<file path="src/rtl/timer_mux_n.sv">
// N-digit BCD up/down timer with prescaler and round-robin display scan.
// Optional `define LAP_HOLD_EN adds a lap input that freezes the displayed value.
module timer_mux_n #(
  parameter int CLK_DIV_INT = 5,
  parameter int N_DIGITS    = 2,
  parameter int MAX_COUNT   = 59,
  parameter int SCAN_DIV    = 1
) (
  input  logic                  clk,
  input  logic                  reset,
  input  logic                  pause,
  input  logic                  count_down,
  input  logic                  clear,
`ifdef LAP_HOLD_EN
  input  logic                  lap,
`endif
  output logic [4*N_DIGITS-1:0] digits_bcd,
  output logic [3:0]            muxed_digit,
  output logic [N_DIGITS-1:0]   digit_en,
  output logic                  tick,
  output logic                  wrap
);

  localparam int CW = 4 * N_DIGITS;
  localparam int PW = (CLK_DIV_INT > 1) ? $clog2(CLK_DIV_INT) : 1;
  localparam int SW = (SCAN_DIV > 1) ? $clog2(SCAN_DIV) : 1;
  localparam int IW = (N_DIGITS > 1) ? $clog2(N_DIGITS) : 1;

  function automatic logic [CW-1:0] to_bcd(input int value);
    logic [CW-1:0] r;
    int            rest;
    r    = '0;
    rest = value;
    for (int i = 0; i < N_DIGITS; i++) begin
      r[4*i +: 4] = 4'(rest % 10);
      rest        = rest / 10;
    end
    return r;
  endfunction

  localparam logic [CW-1:0] MAX_BCD = to_bcd(MAX_COUNT);

  logic [PW-1:0] presc_q, presc_d;
  logic [CW-1:0] count_q, count_d;
  logic          tick_q, tick_d;
  logic          wrap_q, wrap_d;
  logic [SW-1:0] scan_cnt_q, scan_cnt_d;
  logic [IW-1:0] idx_q, idx_d;
  logic [CW-1:0] cnt_inc, cnt_dec, disp;
  logic          inc_carry, dec_borrow;
  logic          tick_en, scan_step;

  assign tick_en   = !pause && (presc_q == PW'(CLK_DIV_INT - 1));
  assign scan_step = (scan_cnt_q == SW'(SCAN_DIV - 1));

  // Ripple decimal carry/borrow across the digits.
  always_comb begin
    cnt_inc    = count_q;
    cnt_dec    = count_q;
    inc_carry  = 1'b1;
    dec_borrow = 1'b1;
    for (int i = 0; i < N_DIGITS; i++) begin
      if (inc_carry) begin
        if (count_q[4*i +: 4] == 4'd9) begin
          cnt_inc[4*i +: 4] = 4'd0;
        end else begin
          cnt_inc[4*i +: 4] = count_q[4*i +: 4] + 4'd1;
          inc_carry         = 1'b0;
        end
      end
      if (dec_borrow) begin
        if (count_q[4*i +: 4] == 4'd0) begin
          cnt_dec[4*i +: 4] = 4'd9;
        end else begin
          cnt_dec[4*i +: 4] = count_q[4*i +: 4] - 4'd1;
          dec_borrow        = 1'b0;
        end
      end
    end
  end

  always_comb begin
    presc_d    = presc_q;
    count_d    = count_q;
    tick_d     = 1'b0;
    wrap_d     = 1'b0;
    scan_cnt_d = scan_step ? '0 : scan_cnt_q + SW'(1);
    idx_d      = idx_q;
    if (scan_step) begin
      idx_d = (idx_q == IW'(N_DIGITS - 1)) ? '0 : idx_q + IW'(1);
    end
    if (clear) begin
      presc_d = '0;
      count_d = '0;
    end else begin
      if (!pause) begin
        presc_d = tick_en ? '0 : presc_q + PW'(1);
      end
      if (tick_en) begin
        tick_d = 1'b1;
        if (count_down) begin
          if (count_q == '0) begin
            count_d = MAX_BCD;
            wrap_d  = 1'b1;
          end else begin
            count_d = cnt_dec;
          end
        end else if (count_q == MAX_BCD) begin
          count_d = '0;
          wrap_d  = 1'b1;
        end else begin
          count_d = cnt_inc;
        end
      end
    end
  end

  always_ff @(posedge clk or posedge reset) begin
    if (reset) begin
      presc_q    <= '0;
      count_q    <= '0;
      tick_q     <= 1'b0;
      wrap_q     <= 1'b0;
      scan_cnt_q <= '0;
      idx_q      <= '0;
    end else begin
      presc_q    <= presc_d;
      count_q    <= count_d;
      tick_q     <= tick_d;
      wrap_q     <= wrap_d;
      scan_cnt_q <= scan_cnt_d;
      idx_q      <= idx_d;
    end
  end

`ifdef LAP_HOLD_EN
  logic          lap_q, lap_d;
  logic [CW-1:0] hold_q, hold_d;

  // Capture on the sampled rising edge of lap; the registered lap selects the hold.
  always_comb begin
    lap_d  = lap;
    hold_d = hold_q;
    if (clear) begin
      hold_d = '0;
    end else if (lap && !lap_q) begin
      hold_d = count_q;
    end
  end

  always_ff @(posedge clk or posedge reset) begin
    if (reset) begin
      lap_q  <= 1'b0;
      hold_q <= '0;
    end else begin
      lap_q  <= lap_d;
      hold_q <= hold_d;
    end
  end

  assign disp = lap_q ? hold_q : count_q;
`else
  assign disp = count_q;
`endif

  always_comb begin
    muxed_digit = 4'd0;
    digit_en    = '0;
    for (int i = 0; i < N_DIGITS; i++) begin
      if (idx_q == IW'(i)) begin
        muxed_digit = disp[4*i +: 4];
        digit_en[i] = 1'b1;
      end
    end
  end

  assign digits_bcd = disp;
  assign tick       = tick_q;
  assign wrap       = wrap_q;

endmodule

</file>
<file path="config.mk">
export PLATFORM = asap7
export DESIGN_NAME = timer_mux_n
export DESIGN_NICKNAME = d
export VERILOG_FILES = /design/src/rtl/timer_mux_n.sv
export SDC_FILE = /design/constraint.sdc
export NUM_CORES = 1
export LEC_CHECK = 0
export BUFFER_PORTS_ARGS = -buffer_cell BUFx2_ASAP7_75t_R
export CAP_MARGIN = 20
export CORE_ASPECT_RATIO = 0.8
export CORE_MARGIN = 1.5
export CORE_UTILIZATION = 35
export CORNER = WC
export DETAILED_ROUTE_END_ITERATION = 10
export SYNTH_ARGS = -nofsm -noshare
export SYNTH_HDL_FRONTEND = slang
export SYNTH_SLANG_ARGS = --single-unit
</file>
<file path="constraint.sdc">
# times in ps, capacitances in fF
create_clock -name clk -period 520 [get_ports clk]
set_input_delay 104 -clock clk [delete_from_list [all_inputs] [get_ports clk]]
set_output_delay 104 -clock clk [all_outputs]
set_load 1 [all_outputs]
</file>
<file path="asap7_excerpts/config.mk">
# Some lines of asap7/config.mk
# The design's config.mk overrides what is set with ?=.
export DONT_USE_CELLS          = *x1p*_ASAP7* *xp*_ASAP7*
export DONT_USE_CELLS          += SDF* ICG*
export IO_PLACER_H             ?= M4
export IO_PLACER_V             ?= M5
export MIN_ROUTING_LAYER       ?= M2
export MIN_CLK_ROUTING_LAYER   ?= M4
export MAX_ROUTING_LAYER       ?= M7
</file>
<file path="asap7_excerpts/tech.lef">
# Some lines of asap7/lef/asap7_tech_1x_201209.lef
LAYER M1
  TYPE ROUTING ;
  DIRECTION VERTICAL ;
  PITCH 0.036 ;
  WIDTH 0.018 ;
END M1
LAYER M2
  TYPE ROUTING ;
  DIRECTION HORIZONTAL ;
  WIDTH 0.018 ;
  PITCH 0.045 0.036 ;
END M2
LAYER M3
  TYPE ROUTING ;
  DIRECTION VERTICAL ;
  PITCH 0.036 ;
  WIDTH 0.018 ;
END M3
LAYER M4
  TYPE ROUTING ;
  DIRECTION HORIZONTAL ;
  PITCH 0.048 ;
  WIDTH 0.024 ;
END M4
LAYER M5
  TYPE ROUTING ;
  DIRECTION VERTICAL ;
  PITCH 0.048 ;
  WIDTH 0.024 ;
END M5
LAYER M6
  TYPE ROUTING ;
  DIRECTION HORIZONTAL ;
  PITCH 0.064 ;
  WIDTH 0.032 ;
END M6
LAYER M7
  TYPE ROUTING ;
  DIRECTION VERTICAL ;
  PITCH 0.064 ;
  WIDTH 0.032 ;
  TYPE ROUTING ;
  DIRECTION VERTICAL ;
END M7
# Some lines of asap7/lef/asap7sc7p5t_28_R_1x_220121a.lef
SITE asap7sc7p5t
  CLASS CORE ;
  SIZE 0.054 BY 0.270 ;
END asap7sc7p5t
</file>
<file path="asap7_excerpts/setRC.tcl">
# Some lines of asap7/setRC.tcl
# Resistance in kohm and capacitance in fF, per um of wire. Final timing uses extracted values instead.
set_layer_rc -layer M2 -resistance 4.62311E-02 -capacitance 1.84542E-01
set_layer_rc -layer M3 -resistance 3.63251E-02 -capacitance 1.53955E-01
set_layer_rc -layer M4 -resistance 2.03083E-02 -capacitance 1.89434E-01
set_layer_rc -layer M5 -resistance 1.93005E-02 -capacitance 1.71593E-01
set_layer_rc -layer M6 -resistance 1.18619E-02 -capacitance 1.76146E-01
set_layer_rc -layer M7 -resistance 1.25311E-02 -capacitance 1.47030E-01
set_wire_rc -signal -resistance 3.23151E-02 -capacitance 1.73323E-01
set_wire_rc -clock -resistance 5.13971E-02 -capacitance 1.44549E-01
</file>
<file path="asap7_excerpts/cells.lib">
/* An excerpt, not the whole library; the values are those that the flow read. Cells: for some kinds
   of gate, the type with the most instances after synthesis of the first run. It also covers part
   of the worst setup path after synthesis of the first run. Some of that path's arcs have their
   delay table, with only the index points near the path's slews and loads. Where several tables fit
   an arc's edges, the slowest sets its delay; tables that set no delay on this path are left out.
   Units and nominal conditions, the same in each file, are given once. Other cells, attributes and
   tables are omitted. */
/* asap7/lib/NLDM/asap7sc7p5t_INVBUF_RVT_SS_nldm_220122.lib.gz */
library (asap7sc7p5t_INVBUF_RVT_SS_nldm_211120) {
  delay_model : table_lookup;
  capacitive_load_unit (1,ff);
  leakage_power_unit : "1pW";
  time_unit : "1ps";
  voltage_unit : "1V";
  nom_temperature : 100;
  nom_voltage : 0.63;
  operating_conditions (PVT_0P63V_100C) {
    process : 1;
    temperature : 100;
    voltage : 0.63;
  }
  lu_table_template (delay_template_7x7_x1) {
    variable_1 : input_net_transition;
    variable_2 : total_output_net_capacitance;
  }
  cell (BUFx6f_ASAP7_75t_R) {
    area : 0.1458;
    pin (Y) {
      direction : output;
      function : "A";
      timing () {
        related_pin : "A";
        timing_sense : positive_unate;
        timing_type : combinational;
        cell_fall (delay_template_7x7_x1) {
          index_1 ("20, 40, 80");
          index_2 ("2.88, 5.76, 11.52");
          values ( \
            "28.8082, 32.1925, 37.8381", \
            "35.6888, 39.0962, 44.7122", \
            "45.8207, 49.4843, 55.4354" \
          );
        }
      }
    }
    pin (A) {
      direction : input;
      capacitance : 1.11924;
    }
  }
  cell (INVx1_ASAP7_75t_R) {
    area : 0.04374;
    leakage_power () {
      value : 707.158;
    }
    pin (Y) {
      direction : output;
      function : "!A";
    }
    pin (A) {
      direction : input;
      capacitance : 0.578766;
    }
  }
}
/* asap7/lib/NLDM/asap7sc7p5t_OA_RVT_SS_nldm_211120.lib.gz */
library (asap7sc7p5t_OA_RVT_SS_nldm_211120) {
  lu_table_template (delay_template_7x7_x1) {
    variable_1 : input_net_transition;
    variable_2 : total_output_net_capacitance;
  }
  cell (OA211x2_ASAP7_75t_R) {
    area : 0.11664;
    pin (Y) {
      direction : output;
      function : "(A1 * B * C) + (A2 * B * C)";
      timing () {
        related_pin : "B";
        timing_sense : positive_unate;
        timing_type : combinational;
        when : "(A1 * A2 * C)";
        cell_fall (delay_template_7x7_x1) {
          index_1 ("10, 20");
          index_2 ("1.44, 2.88");
          values ( \
            "54.3689, 60.5942", \
            "57.5715, 63.7942" \
          );
        }
      }
    }
    pin (A1) {
      direction : input;
      capacitance : 0.452518;
    }
    pin (A2) {
      direction : input;
      capacitance : 0.481403;
    }
    pin (B) {
      direction : input;
      capacitance : 0.364942;
    }
    pin (C) {
      direction : input;
      capacitance : 0.375156;
    }
  }
  cell (OA21x2_ASAP7_75t_R) {
    area : 0.10206;
    leakage_power () {
      value : 2495.68;
    }
    pin (Y) {
      direction : output;
      function : "(A1 * B) + (A2 * B)";
    }
    pin (A1) {
      direction : input;
      capacitance : 0.513005;
    }
    pin (A2) {
      direction : input;
      capacitance : 0.542924;
    }
    pin (B) {
      direction : input;
      capacitance : 0.531608;
    }
  }
}
/* asap7/lib/NLDM/asap7sc7p5t_SEQ_RVT_SS_nldm_220123.lib */
library (asap7sc7p5t_SEQ_RVT_SS_nldm_220123) {
  cell (DFFASRHQNx1_ASAP7_75t_R) {
    area : 0.37908;
    leakage_power () {
      value : 4004.39;
    }
    pin (QN) {
      direction : output;
      function : "IQN";
    }
    pin (CLK) {
      direction : input;
      capacitance : 0.433982;
    }
    pin (D) {
      direction : input;
      capacitance : 0.527811;
    }
    pin (RESETN) {
      direction : input;
      capacitance : 0.704025;
    }
    pin (SETN) {
      direction : input;
      capacitance : 1.02641;
    }
    ff (IQN,IQNN) {
      clear : "!SETN";
      clocked_on : "CLK";
      next_state : "!D";
      preset : "!RESETN";
    }
  }
}
/* asap7/lib/NLDM/asap7sc7p5t_SIMPLE_RVT_SS_nldm_211120.lib.gz */
library (asap7sc7p5t_SIMPLE_RVT_SS_nldm_211120) {
  lu_table_template (delay_template_7x7_x1) {
    variable_1 : input_net_transition;
    variable_2 : total_output_net_capacitance;
  }
  cell (AND4x2_ASAP7_75t_R) {
    area : 0.11664;
    pin (Y) {
      direction : output;
      function : "(A * B * C * D)";
      timing () {
        related_pin : "C";
        timing_sense : positive_unate;
        timing_type : combinational;
        cell_fall (delay_template_7x7_x1) {
          index_1 ("10, 20, 40");
          index_2 ("1.44, 2.88, 5.76");
          values ( \
            "28.068, 32.5531, 40.2978", \
            "31.6477, 36.1303, 43.8777", \
            "38.8305, 43.335, 51.0817" \
          );
        }
      }
    }
    pin (A) {
      direction : input;
      capacitance : 0.551918;
    }
    pin (B) {
      direction : input;
      capacitance : 0.510145;
    }
    pin (C) {
      direction : input;
      capacitance : 0.506516;
    }
    pin (D) {
      direction : input;
      capacitance : 0.524189;
    }
  }
  cell (OR3x1_ASAP7_75t_R) {
    area : 0.08748;
    pin (Y) {
      direction : output;
      function : "(A) + (B) + (C)";
      timing () {
        related_pin : "C";
        timing_sense : positive_unate;
        timing_type : combinational;
        cell_fall (delay_template_7x7_x1) {
          index_1 ("10, 20");
          index_2 ("0.72, 1.44");
          values ( \
            "44.2832, 49.8127", \
            "46.2898, 51.8108" \
          );
        }
      }
    }
    pin (A) {
      direction : input;
      capacitance : 0.549179;
    }
    pin (B) {
      direction : input;
      capacitance : 0.510903;
    }
    pin (C) {
      direction : input;
      capacitance : 0.511424;
    }
  }
}
</file>
# Word level (Yosys, flattened, before mapping)
# Cells that the tools add are included.
[op_classes] addsub=7 mul=0 div_mod_pow=0 n_lt_le_gt_ge=0 eq_ne=6 shifts=0 mux=28 bitwise_logic=0 reduce_logical=8
[op_table] operator="8-bit 2-to-1 mux" count=5
[op_table] operator="4-bit 2-to-1 mux" count=7
[op_table] operator="1-bit 2-to-1 mux" count=13
[op_table] operator="3-bit 2-to-1 mux" count=3
[op_table] operator="4-bit by 1-bit adder with 4-bit output, second input constant" count=2
[op_table] operator="4-bit equality test, second input constant" count=2
[op_table] operator="8-bit by 7-bit equality test with 1-bit output, second input constant" count=1
[op_table] operator="4-bit zero test" count=2
[op_table] operator="8-bit zero test" count=1
[op_table] operator="4-bit by 1-bit subtractor with 4-bit output, second input constant" count=2
[op_table] operator="4-bit by 1-bit != test with 1-bit output, second input constant" count=1
[op_table] operator="4-bit nonzero test" count=1
[op_table] operator="3-bit by 1-bit adder with 3-bit output, second input constant" count=1
[op_table] operator="3-bit equality test, second input constant" count=1
[op_table] operator="3-bit AND reduction" count=1
[op_table] operator="1-bit adder, second input constant" count=2
[op_table] operator="2-bit by 1-bit != test with 1-bit output, second input constant" count=1
[op_table] operator="2-bit nonzero test" count=1
[op_table] operator="1-bit logical AND" count=1
[op_table] operator="1-bit zero test" count=1
[totals] ff_bits=15 latch_bits=0 mem_bits_rw=0 romBits=0 in_bits=5 out_inout_bits=16 word_cells=56 n_memories=0

# Depth between registers and ports, before layout
# Gate-level depths: netlist of the first run.
[logic_depth] ltp_word=7 mapped_depth=8 ltp_nobuf=5

# Worst setup path after synthesis of the first run
# OpenSTA, ideal clock, no wires.
[synth_path] kind="reg2reg" from="register count_q[2] (netlist: digits_bcd[2])" to="register count_q[5] (netlist: digits_bcd[5])" setup_ps=10.6 arrival_ps=406.8 required_time_ps=509.4 setup_slack_ps=102.6 stages_incl_launch_ff=9 n_path_buf=3 period_less_slack_ps=417.4 cell_sequence="DFFASRHQNx1 -> BUFx6f -> AND4x2 -> OR2x2 -> OA211x2 -> BUFx6f -> OR3x1 -> OA211x2 -> BUFx6f"
[synth_between] elab_chain_cells=5 elab_cells_between_ends=14 cone_classes="eq/ne (3); mux (7); reduce/logical (4)"
[synth_rtl] element="from (decl)" line="44" rtl="logic [CW-1:0] count_q, count_d;"
[synth_rtl] element="from (signal assigned)" line="128" rtl="count_q <= count_d;"
[synth_rtl] element="8-bit by 7-bit equality test with 1-bit output / 8-bit zero test (equally long branches)" line="108, 102"
[synth_rtl] element="8-bit 2-to-1 mux, on equally long branches" line="108, 102"
[synth_rtl] element="8-bit 2-to-1 mux" line="101" rtl="if (count_down) begin"
[synth_rtl] element="8-bit 2-to-1 mux" line="99" rtl="if (tick_en) begin"
[synth_rtl] element="8-bit 2-to-1 mux" line="92" rtl="if (clear) begin"
# Parallel ways exist; a longest one is shown, timed or not. The select of a mux whose other input is x is not followed.
# A chain may end at the register's enable or synchronous reset.

# Final worst setup path of the first run
[layout_path] from="register count_q[0] (netlist: digits_bcd[0])" to="register count_q[4] (netlist: digits_bcd[4])"
# The elaborated chain is that of the path after synthesis.

# Cells and area after synthesis of the first run, for the excerpt's cell types
[synth_cell_usage] lib_cell="INVx1" count=16 area_um2=0.700
[synth_cell_usage] lib_cell="DFFASRHQNx1" count=14 area_um2=5.307
[synth_cell_usage] lib_cell="OA21x2" count=12 area_um2=1.225
[synth_cell_usage] lib_cell="OA211x2" count=8 area_um2=0.933
[synth_cell_usage] lib_cell="OR3x1" count=6 area_um2=0.525
[synth_cell_usage] lib_cell="BUFx6f" count=5 area_um2=0.729
[synth_cell_usage] lib_cell="AND4x2" count=1 area_um2=0.117
[synth_cell_usage] lib_cell="other types (17)" count=67 area_um2=6.721
[synth_cell_usage] lib_cell="total" count=129 area_um2=16.257

# Slew, load and delay along the worst setup path after synthesis of the first run
# OpenSTA, ideal clock, no wires.
[synth_path_start] kind="reg2reg" launch_clock_arrival_ps=0.0
[synth_path_arcs] lib_cell="DFFASRHQNx1" arc="CLK -> QN" edges="rise -> fall" in_slew_ps=0.0 fanout=1 output_load_fF=1.12 arc_delay_ps=83.7 t_out_ps=83.7
[synth_path_arcs] lib_cell="BUFx6f" arc="A -> Y" edges="fall -> fall" in_slew_ps=40.5 fanout=10 output_load_fF=6.15 arc_delay_ps=39.6 t_out_ps=123.3
[synth_path_arcs] lib_cell="AND4x2" arc="C -> Y" edges="fall -> fall" in_slew_ps=18.3 fanout=4 output_load_fF=1.96 arc_delay_ps=32.6 t_out_ps=155.9
[synth_path_arcs] lib_cell="OR2x2" arc="B -> Y" edges="fall -> fall" in_slew_ps=18.1 fanout=2 output_load_fF=1.30 arc_delay_ps=37.7 t_out_ps=193.6
[synth_path_arcs] lib_cell="OA211x2" arc="B -> Y" edges="fall -> fall" in_slew_ps=17.1 fanout=1 output_load_fF=1.12 arc_delay_ps=55.2 t_out_ps=248.9
[synth_path_arcs] lib_cell="BUFx6f" arc="A -> Y" edges="fall -> fall" in_slew_ps=22.9 fanout=7 output_load_fF=5.81 arc_delay_ps=33.2 t_out_ps=282.1
[synth_path_arcs] lib_cell="OR3x1" arc="C -> Y" edges="fall -> fall" in_slew_ps=17.2 fanout=1 output_load_fF=0.36 arc_delay_ps=43.0 t_out_ps=325.1
[synth_path_arcs] lib_cell="OA211x2" arc="B -> Y" edges="fall -> fall" in_slew_ps=15.3 fanout=1 output_load_fF=1.12 arc_delay_ps=54.7 t_out_ps=379.8
[synth_path_arcs] lib_cell="BUFx6f" arc="A -> Y" edges="fall -> fall" in_slew_ps=22.9 fanout=1 output_load_fF=0.52 arc_delay_ps=27.0 t_out_ps=406.8
[synth_capture] arrival_ps=406.8 required_time_ps=509.4 setup_slack_ps=102.6

==> results of run 1 <==
[area by class of cell]
| cell class | instances | area, um^2 | share of cell area |
|---|---|---|---|
| tie | 14 | 0.612 | 0.0329 |
| inverter | 19 | 0.875 | 0.0470 |
| sequential | 14 | 5.31 | 0.285 |
| multi-input combinational | 83 | 8.79 | 0.472 |
| clock buffer | 3 | 0.219 | 0.0117 |
| timing repair buffer | 21 | 1.53 | 0.0822 |
| tap | 44 | 1.28 | 0.0689 |
[cell usage after synthesis]
cell type	n	area (um^2)
XNOR2x2	5	0.802
AO21x1	9	0.787
OR3x1	6	0.525
AND2x2	6	0.525
OR2x2	1	0.0875
OAI21x1	4	0.467
DFFASRHQNx1	14	5.31
OA211x2	8	0.933
NOR2x1	4	0.350
NAND2x1	6	0.525
INVx1	16	0.700
OA21x2	12	1.22
AND4x2	1	0.117
AO22x1	1	0.131
AND4x1	6	0.612
INVx2	3	0.175
AND3x1	6	0.525
BUFx6f	5	0.729
BUFx2	7	0.510
TIEHIx1	1	0.0437
OR4x1	2	0.204
XOR2x2	1	0.160
AOI211x1	4	0.700
AOI21x1	1	0.117
[registers in the layout (all words and copies together), names as in the netlist]
signal	flops
idx_q	1
presc_q	3
tick	1
wrap	1
digits_bcd	8
[cell usage in the layout (no fill, tap or decap), drive strengths merged]
| cell | n |
|---|---|
| AND2 | 6 |
| AND3 | 6 |
| AND4 | 7 |
| AO21 | 9 |
| AO22 | 1 |
| AOI21 | 1 |
| AOI211 | 4 |
| BUF | 24 |
| DFFASRHQN | 14 |
| INV | 19 |
| NAND2 | 6 |
| NOR2 | 4 |
| OA21 | 12 |
| OA211 | 8 |
| OAI21 | 4 |
| OR2 | 1 |
| OR3 | 6 |
| OR4 | 2 |
| TIEHI | 14 |
| XNOR2 | 5 |
| XOR2 | 1 |
[cell families (layout without fill, tap and decap cells)]
kind of cell	Yosys count	after routing	share of synthesized area
simple gates	38	38	0.213
other cells	1	14	0.00269
xor+xnor	6	6	0.0592
compound gates	39	39	0.268
buf+inv	31	43	0.130
flops	14	14	0.326
[report_power, final]
part / switching (mW) / internal, mW
clock network: 0.00744 / 0.00464
registers: 0.000743 / 0.0154
logic: 0.00404 / 0.00342
total: 0.0122 / 0.0234
[per-layer routing]
layer,wire length [um],global-route usage,vias to the layer above
M1,-,-,473
M2,139,0.101,630
M3,134,0.0705,66
M4,28,0.0165,12
M5,10,0.0159,0
M6,0,0,0
M7,0,0,-
[critical path, stage by stage, from the launching register on]
cell	delay, ps
DFFASRHQNx1	151
AND4x2	87
OR2x2	36
OA211x2	62
XNOR2x2	45
AND2x2	28
[path summary, 6_finish.rpt]
| check | endpoint | slack [ps] | cells past startpoint |
|---|---|---|---|
| min in group asynchronous | presc_q[0] | 82 | 2 |
| max in group asynchronous | digits_bcd[5] | 395 | 2 |
| hold / removal | digits_bcd[1] | 59 | 2 |
| setup / recovery | digits_bcd[4] | 81 | 5 |
| setup reg to reg | digits_bcd[4] | 81 | 5 |
| hold reg to reg | idx_q | 116 | 0 |
[through the flow]
step / utilization / power [mW] / cells / instance area (um^2)
floorplan: - / 0.0233 / 142 / 16.8
CTS: 0.415 / 0.0361 / 198 / 18.6
detailed placement: 0.410 / 0.0242 / 195 / 18.4
finish: 0.415 / 0.0359 / 198 / 18.6
global route: 0.415 / 0.0373 / 198 / 18.6
global placement: 0.410 / 0.0242 / 195 / 18.4
==> impl_metrics.tcl, run 1 <==
set metrics [dict create \
    clk_pin_slew_worst_paths_ps 39 \
    whs_ps 58.5 \
    dp_slack_ps 88.6 \
    cts_tree "built" \
    ir_worst_vdd_mv 0.689 \
    synth.distinct_cells 24 \
    grt_max_degree 15 \
    start_kind "flop" \
    drt-wirelength-per-cell_um 1.58 \
    cts_resized 0 \
    antenna_left 0 \
    yosys_warnings 1 \
    drt_wl_total_um 312 \
    die_h_um 9.10 \
    routabilityCongestion 0.515 \
    grt_pass1_vias 1027 \
    fp.coreArea_um2 44.9 \
    finalHoldViolations 0 \
    tns_ps 0 \
    num-fill-cells 255 \
    area_growth_pct 14.5 \
    powerDensity_nw_per_um2 1930 \
    htree_num_levels 1 \
    cts_buffers 3 \
    drv_slew 0 \
    hold_path.class "input pin to flop" \
    drtIter0Drc 28 \
    grt_pass1_wl_um 512 \
    vias 1181 \
    hold_buffers 0 \
    portBuffers 20 \
    ys_ff_latch 14 \
    clock_latency_ps 62 \
    cp.required_ps 553 \
    path_class "flop to flop" \
    rsz0062_at_grt "false" \
    die_w_um 10.6 \
    fin_nets 161 \
    synth_area_per_cell_um2 0.126 \
    ctsLongestPathBuffers 2 \
    root_buffer "BUFx2" \
    ys_seq_area_frac 0.326 \
    synth_area_um2 16.3 \
    num_antenna_cells 0 \
    start_util 0.362 \
    fin_ws_ps 80.7 \
    drv_cap 0 \
    fp.dieArea_um2 96.6 \
    viasPerCell 5.96 \
    critPathLaunch "digits_bcd[0]" \
    syn_inst 129 \
    leakagePower_nw 218 \
    status "complete, no violations" \
    dr.pass1.iters 2 \
    rows 22 \
    fin_skew_ps 5.83 \
    reg2reg_from "digits_bcd[0]" \
    setup_viol 0 \
    io_pins 21 \
    min_from "clear" \
    slew_headroom 0.417 \
    drc_errors 0 \
    final.period_utilization 0.845 \
    endpoint_kind "flop" \
    dp_hpwl_um 247 \
    post-cts-setup-buffers 0 \
    fin_crit_ps 439 \
    tightest_slew_ps 186 \
    drive_gt1_frac 0.396 \
    clock.fmax_mhz 2280 \
    crit_path_max_fanout 11 \
    clock_sinks 14 \
    grt_usage 0.0415 \
    cp.arrival_ps 472 \
    overflow 0 \
]
Power figures use the tool's default switching activity.
==> run 2, diff against run 1 <==
==> constraint.sdc (replaced) <==
# times in ps, capacitances in fF
create_clock -name clk -period 410 [get_ports clk]
set_input_delay 82 -clock clk [delete_from_list [all_inputs] [get_ports clk]]
set_output_delay 82 -clock clk [all_outputs]
set_load 1 [all_outputs]
==> run 2 against run 1 <==
  * Power grew 48%
  * Non-clock buffer count up 14
  * Setup slack worse by 68 ps
  * Utilization rose by 3.0 points
  * Sequential cell count stayed put
  * Clock skew is 0.44 ps higher
  * Largest cell class unchanged
==> impl_metrics.tcl, run 2 (synthesis results as in run 1) <==
set metrics [dict create \
    hold_path.class "input pin to flop" \
    whs_path_depth 2 \
    dpl_cell_area_um2 19.2 \
    cp.required_ps 466 \
    slew_headroom 0.432 \
    fin_crit_ps 397 \
    dr.pass1.iters 2 \
    die_w_um 10.6 \
    overflow 0 \
    die_h_um 9.10 \
    viasPerCell 5.88 \
    min_from "clear" \
    clock_latency_ps 63 \
    drc_errors 0 \
    htree_num_levels 1 \
    r2r_slack_ps 13 \
    fin_area_um2 20.0 \
    grt_max_degree 15 \
    tightest_slew_ps 182 \
    clock_sinks 14 \
    clock.fmax_mhz 2520 \
    leakagePower_nw 254 \
    drv_cap 0 \
    reg2reg_from "digits_bcd[1]" \
    rr_endpoint "digits_bcd[5]" \
    path_class "flop to flop" \
    grt_pass1_vias 1155 \
    area_growth_pct 22.9 \
    dp_hpwl_um 270 \
    worst_hold_path.endpoint "digits_bcd[2]" \
    powerDensity_nw_per_um2 2670 \
    num-fill-cells 267 \
    drv_slew 0 \
    final_common_cell "BUFx2" \
    fp.coreArea_um2 44.9 \
    cp.arrival_ps 453 \
    largest_register_ffs 8 \
    regArea_um2 5.31 \
    whs_ps 34.1 \
    ir_worst_vdd_mv 1.03 \
    clk_pin_slew_worst_paths_ps 42 \
    vias 1252 \
    multiInputGateArea_um2 8.79 \
    post-cts-setup-buffers 1 \
    reg2reg_depth 6 \
    status "complete, no violations" \
    final.period_utilization 0.969 \
    rsz0062_at_grt "false" \
    rows 22 \
    num_antenna_cells 0 \
    crit_path_max_fanout 7 \
    hold_buffers 0 \
    endpoint_kind "flop" \
    drt-wirelength-per-cell_um 1.59 \
    root_buffer "BUFx2" \
    drtIter0Drc 10 \
    fin_nets 175 \
    setup_viol 0 \
    cts_buffers 3 \
    portBuffers 20 \
    critPathLaunch "digits_bcd[1]" \
    routabilityCongestion 0.488 \
    finalHoldViolations 0 \
    final_cell_mix "BUFx2 (35), INVx1 (16), DFFASRHQNx1 (14), TIEHIx1 (14), OA21x2 (12)" \
    start_util 0.362 \
    fin_skew_ps 6.27 \
    io_pins 21 \
    cts_tree "built" \
    ctsLongestPathBuffers 2 \
    cts_resized 0 \
    drt_wl_total_um 339 \
    drive_gt1_frac 0.450 \
    grt_pass1_wl_um 543 \
    start_kind "flop" \
    antenna_left 0 \
    fp.dieArea_um2 96.6 \
    grt_usage 0.0443 \
]
-- run 2: layout make-up --
type,instances,area share
Clock buffer,4,0.0197
Timing Repair Buffer,35,0.136
Tie cell,14,0.0307
Inverter,19,0.0438
Multi-Input combinational cell,83,0.440
Tap cell,44,0.0642
Sequential cell,14,0.266
-- run 2: worst max-delay path, stage by stage (launching register included) --
cell and delay [ps]:
DFFASRHQNx1 102, BUFx3 38, AND4x2 33, OR2x2 39, OA211x2 74, OR3x1 50
OA211x2 54
-- run 2: layer usage --
layer / vias to the layer above / wire length (um) / GRT usage
M6: 0 / 0 / 0
M7: - / 0 / 0
M5: 0 / 11 / 0.0145
M4: 12 / 30 / 0.0173
M3: 56 / 160 / 0.0876
M2: 682 / 137 / 0.0957
M1: 502 / - / -
-- run 2: worst max-delay path by stage --
stage | cells past startpoint | slack, ps | end
2_1_floorplan | 8 | -7 | digits_bcd[5]
3_3_place_gp | 5 | 29 | digits_bcd[4]
3_5_place_dp | 6 | 26 | digits_bcd[4]
4_1_cts | 4 | 0.8 | muxed_digit[1]
5_1_grt | 4 | 2 | muxed_digit[2]
6_report | 6 | 13 | digits_bcd[5]
-- run 2: where the power goes --
group / leakage, nW / total, mW / switching (mW) / internal [mW]
logic: 220 / 0.0103 / 0.00543 / 0.00461
registers: 27.3 / 0.0203 / 0.000830 / 0.0195
clock network: 6.13 / 0.0227 / 0.0104 / 0.0122
total: 254 / 0.0532 / 0.0167 / 0.0363
-- run 2: through the flow --
| step | std cells | setup TNS [ps] | setup slack (ps) | utilization | power [mW] |
|---|---|---|---|---|---|
| after floorplan | 142 | -7.38 | -7.38 | - | 0.0295 |
| after global placement | 205 | 0 | 28.9 | 0.428 | 0.0310 |
| after detailed placement | 205 | 0 | 26.4 | 0.428 | 0.0311 |
| after CTS | 210 | 0 | 0.794 | 0.438 | 0.0532 |
| after global routing | 213 | 0 | 1.83 | 0.445 | 0.0551 |
| final | 213 | 0 | 12.6 | 0.445 | 0.0532 |
==> run 3, diff against run 2 <==
--- a/config.mk
+++ b/config.mk
@@ -12,6 +12,8 @@
 export CORE_UTILIZATION = 35
 export CORNER = WC
 export DETAILED_ROUTE_END_ITERATION = 10
+export RECOVER_POWER = 50
+export SKIP_CTS_REPAIR_TIMING = 1
 export SYNTH_ARGS = -nofsm -noshare
 export SYNTH_HDL_FRONTEND = slang
 export SYNTH_SLANG_ARGS = --single-unit
==> run 3 against run 2 <==
  * Wire length did not move
  * Utilization rose by 0.16 points
  * Global-route usage barely moved
  * Critical path depth unchanged
  * Cell count rose by 0.94%
  * Critical endpoint unchanged
  * Highest routed layer unchanged
  * Power about the same
==> impl_metrics.tcl, run 3 (synthesis results as in run 1) <==
set metrics [dict create \
    status "complete, no violations" \
    cp_num_cells 6 \
    powerDensity_nw_per_um2 2650 \
    crit_chain "BUFx3 -> AND4x2 -> OR2x2 -> OA211x2 -> OR3x1 -> OA211x2" \
    cts_tree "built" \
    dr.pass1.iters 2 \
    crit_buf_inv 1 \
    crit_path_max_fanout 7 \
    dr_wl_m4_um 31 \
    overflow 0 \
    grt_pass1_vias 1151 \
    vias 1242 \
    largest_register_ffs 8 \
    viasPerCell 5.78 \
    tns_ps 0 \
    die_w_um 10.6 \
    fp.coreArea_um2 44.9 \
    final_common_cell "BUFx2" \
    cts_buffers 3 \
    num-fill-cells 265 \
    grt_usage 0.0440 \
    fin_skew_ps 6.37 \
    die_h_um 9.10 \
    clk_pin_slew_worst_paths_ps 42 \
    dp_slack_ps 26.4 \
    fin_crit_ps 399 \
    fp.dieArea_um2 96.6 \
    place_inst 205 \
    rsz0062_at_grt "false" \
    combPwrFrac 0.193 \
    tightest_slew_ps 182 \
    num_antenna_cells 0 \
    slew_headroom 0.432 \
    drc_errors 0 \
    finalHoldViolations 0 \
    drv_slew 0 \
    drv_cap 0 \
    slowest_stage "DFFASRHQNx1" \
    path_class "flop to flop" \
    clock_latency_ps 63 \
    rows 22 \
    grt_pass1_wl_um 540 \
    routabilityCongestion 0.488 \
    ir_worst_vdd_mv 1.03 \
    reg2reg_depth 6 \
    portBuffers 20 \
    drtIter0Drc 14 \
    io_pins 21 \
    leakagePower_nw 252 \
    final.period_utilization 0.972 \
    internal_power_mw 0.0363 \
    setup_viol 0 \
    hold_path.class "input pin to flop" \
    instances_no_fill 215 \
    fin_nets 177 \
    endpoint_kind "flop" \
    m2Wirelength_um 138 \
    wl_m3_um 157 \
    p_seq_frac 0.382 \
    start_kind "flop" \
    clock_sinks 14 \
    drt-wirelength-per-cell_um 1.58 \
    net-switching-power_mw 0.0166 \
    drive_gt1_frac 0.456 \
    root_buffer "BUFx2" \
    fin_ws_ps 11.4 \
    cp.required_ps 466 \
    dp_hpwl_um 270 \
    whs_path_depth 2 \
    final_cell_mix "BUFx2 (38), INVx1 (16), DFFASRHQNx1 (14), TIEHIx1 (14), OA21x2 (12)" \
    drt_wl_total_um 339 \
    area_growth_pct 23.3 \
    start_util 0.362 \
    cp.arrival_ps 454 \
    p_sw_frac 0.312 \
    cp_slowest_stage_delay_ps 102 \
    cp_top_family "compound AO/OA/AOI/OAI gates" \
    antenna_left 0 \
    crit_top_cell "OA211x2" \
    htree_num_levels 1 \
    grt_max_degree 15 \
    ctsLongestPathBuffers 2 \
    clockPowerShare 0.425 \
    clock.fmax_mhz 2510 \
]
==> run 3: cell types whose count changed in the layout (fill, tap and decap cells not counted), sizes merged <==
cell  before  now
BUF       39   41
==> run 3: worst reg2reg max path: cells and delay by family (launching register included) <==
family	cells	stage delay [ps]
AOI/OAI and AO/OA	2	128
DFF	1	102
and+or+nand+nor	3	123
buffers and inverters	1	38
==> run 3: power by group through the flow <==
stage / combinational, mW / sequential [mW] / clock, mW
floorplan: 0.00903 / 0.0205 / 0
global placement: 0.0100 / 0.0209 / 0
detailed placement: 0.0101 / 0.0209 / 0
CTS: 0.0102 / 0.0203 / 0.0227
global route: 0.0108 / 0.0204 / 0.0239
finish: 0.0103 / 0.0203 / 0.0226
==> run 3: routing by layer <==
metal  global-route usage  share of wire  up-vias
M1                      -              -      506
M2                 0.0942           0.41      671
M3                 0.0870           0.46       53
M4                 0.0182          0.091       12
M5                 0.0145          0.032        0
M6                      0              0        0
M7                      0              0        -
==> run 3: area by class of cell <==
type	instances	area, um^2	share of cell area
clock buffer	4	0.394	0.0196
inverter	19	0.875	0.0436
multi-input combinational	83	8.79	0.439
sequential	14	5.31	0.265
tap	44	1.28	0.0640
tie	14	0.612	0.0305
timing repair buffer	37	2.78	0.139
==> run 3: worst paths after layout <==
path                                    start       endpoint  slack, ps
worst min-delay path                    clear  digits_bcd[2]         34
worst max register to register  digits_bcd[1]  digits_bcd[5]         11
max in group asynchronous               reset  digits_bcd[7]        311
worst max-delay path            digits_bcd[1]  digits_bcd[5]         11
worst min register to register          idx_q          idx_q        111
min in group asynchronous               reset     presc_q[0]         55
==> run 3: through the flow <==
stage	area, um^2	util	hold WS [ps]	power (mW)
2_1_floorplan	16.8	-	72.7	0.0295
3_3_place_gp	19.2	0.428	111	0.0310
3_5_place_dp	19.2	0.428	112	0.0311
4_1_cts	19.6	0.436	35.5	0.0532
5_1_grt	20.0	0.446	34.7	0.0551
6_report	20.0	0.446	33.6	0.0532
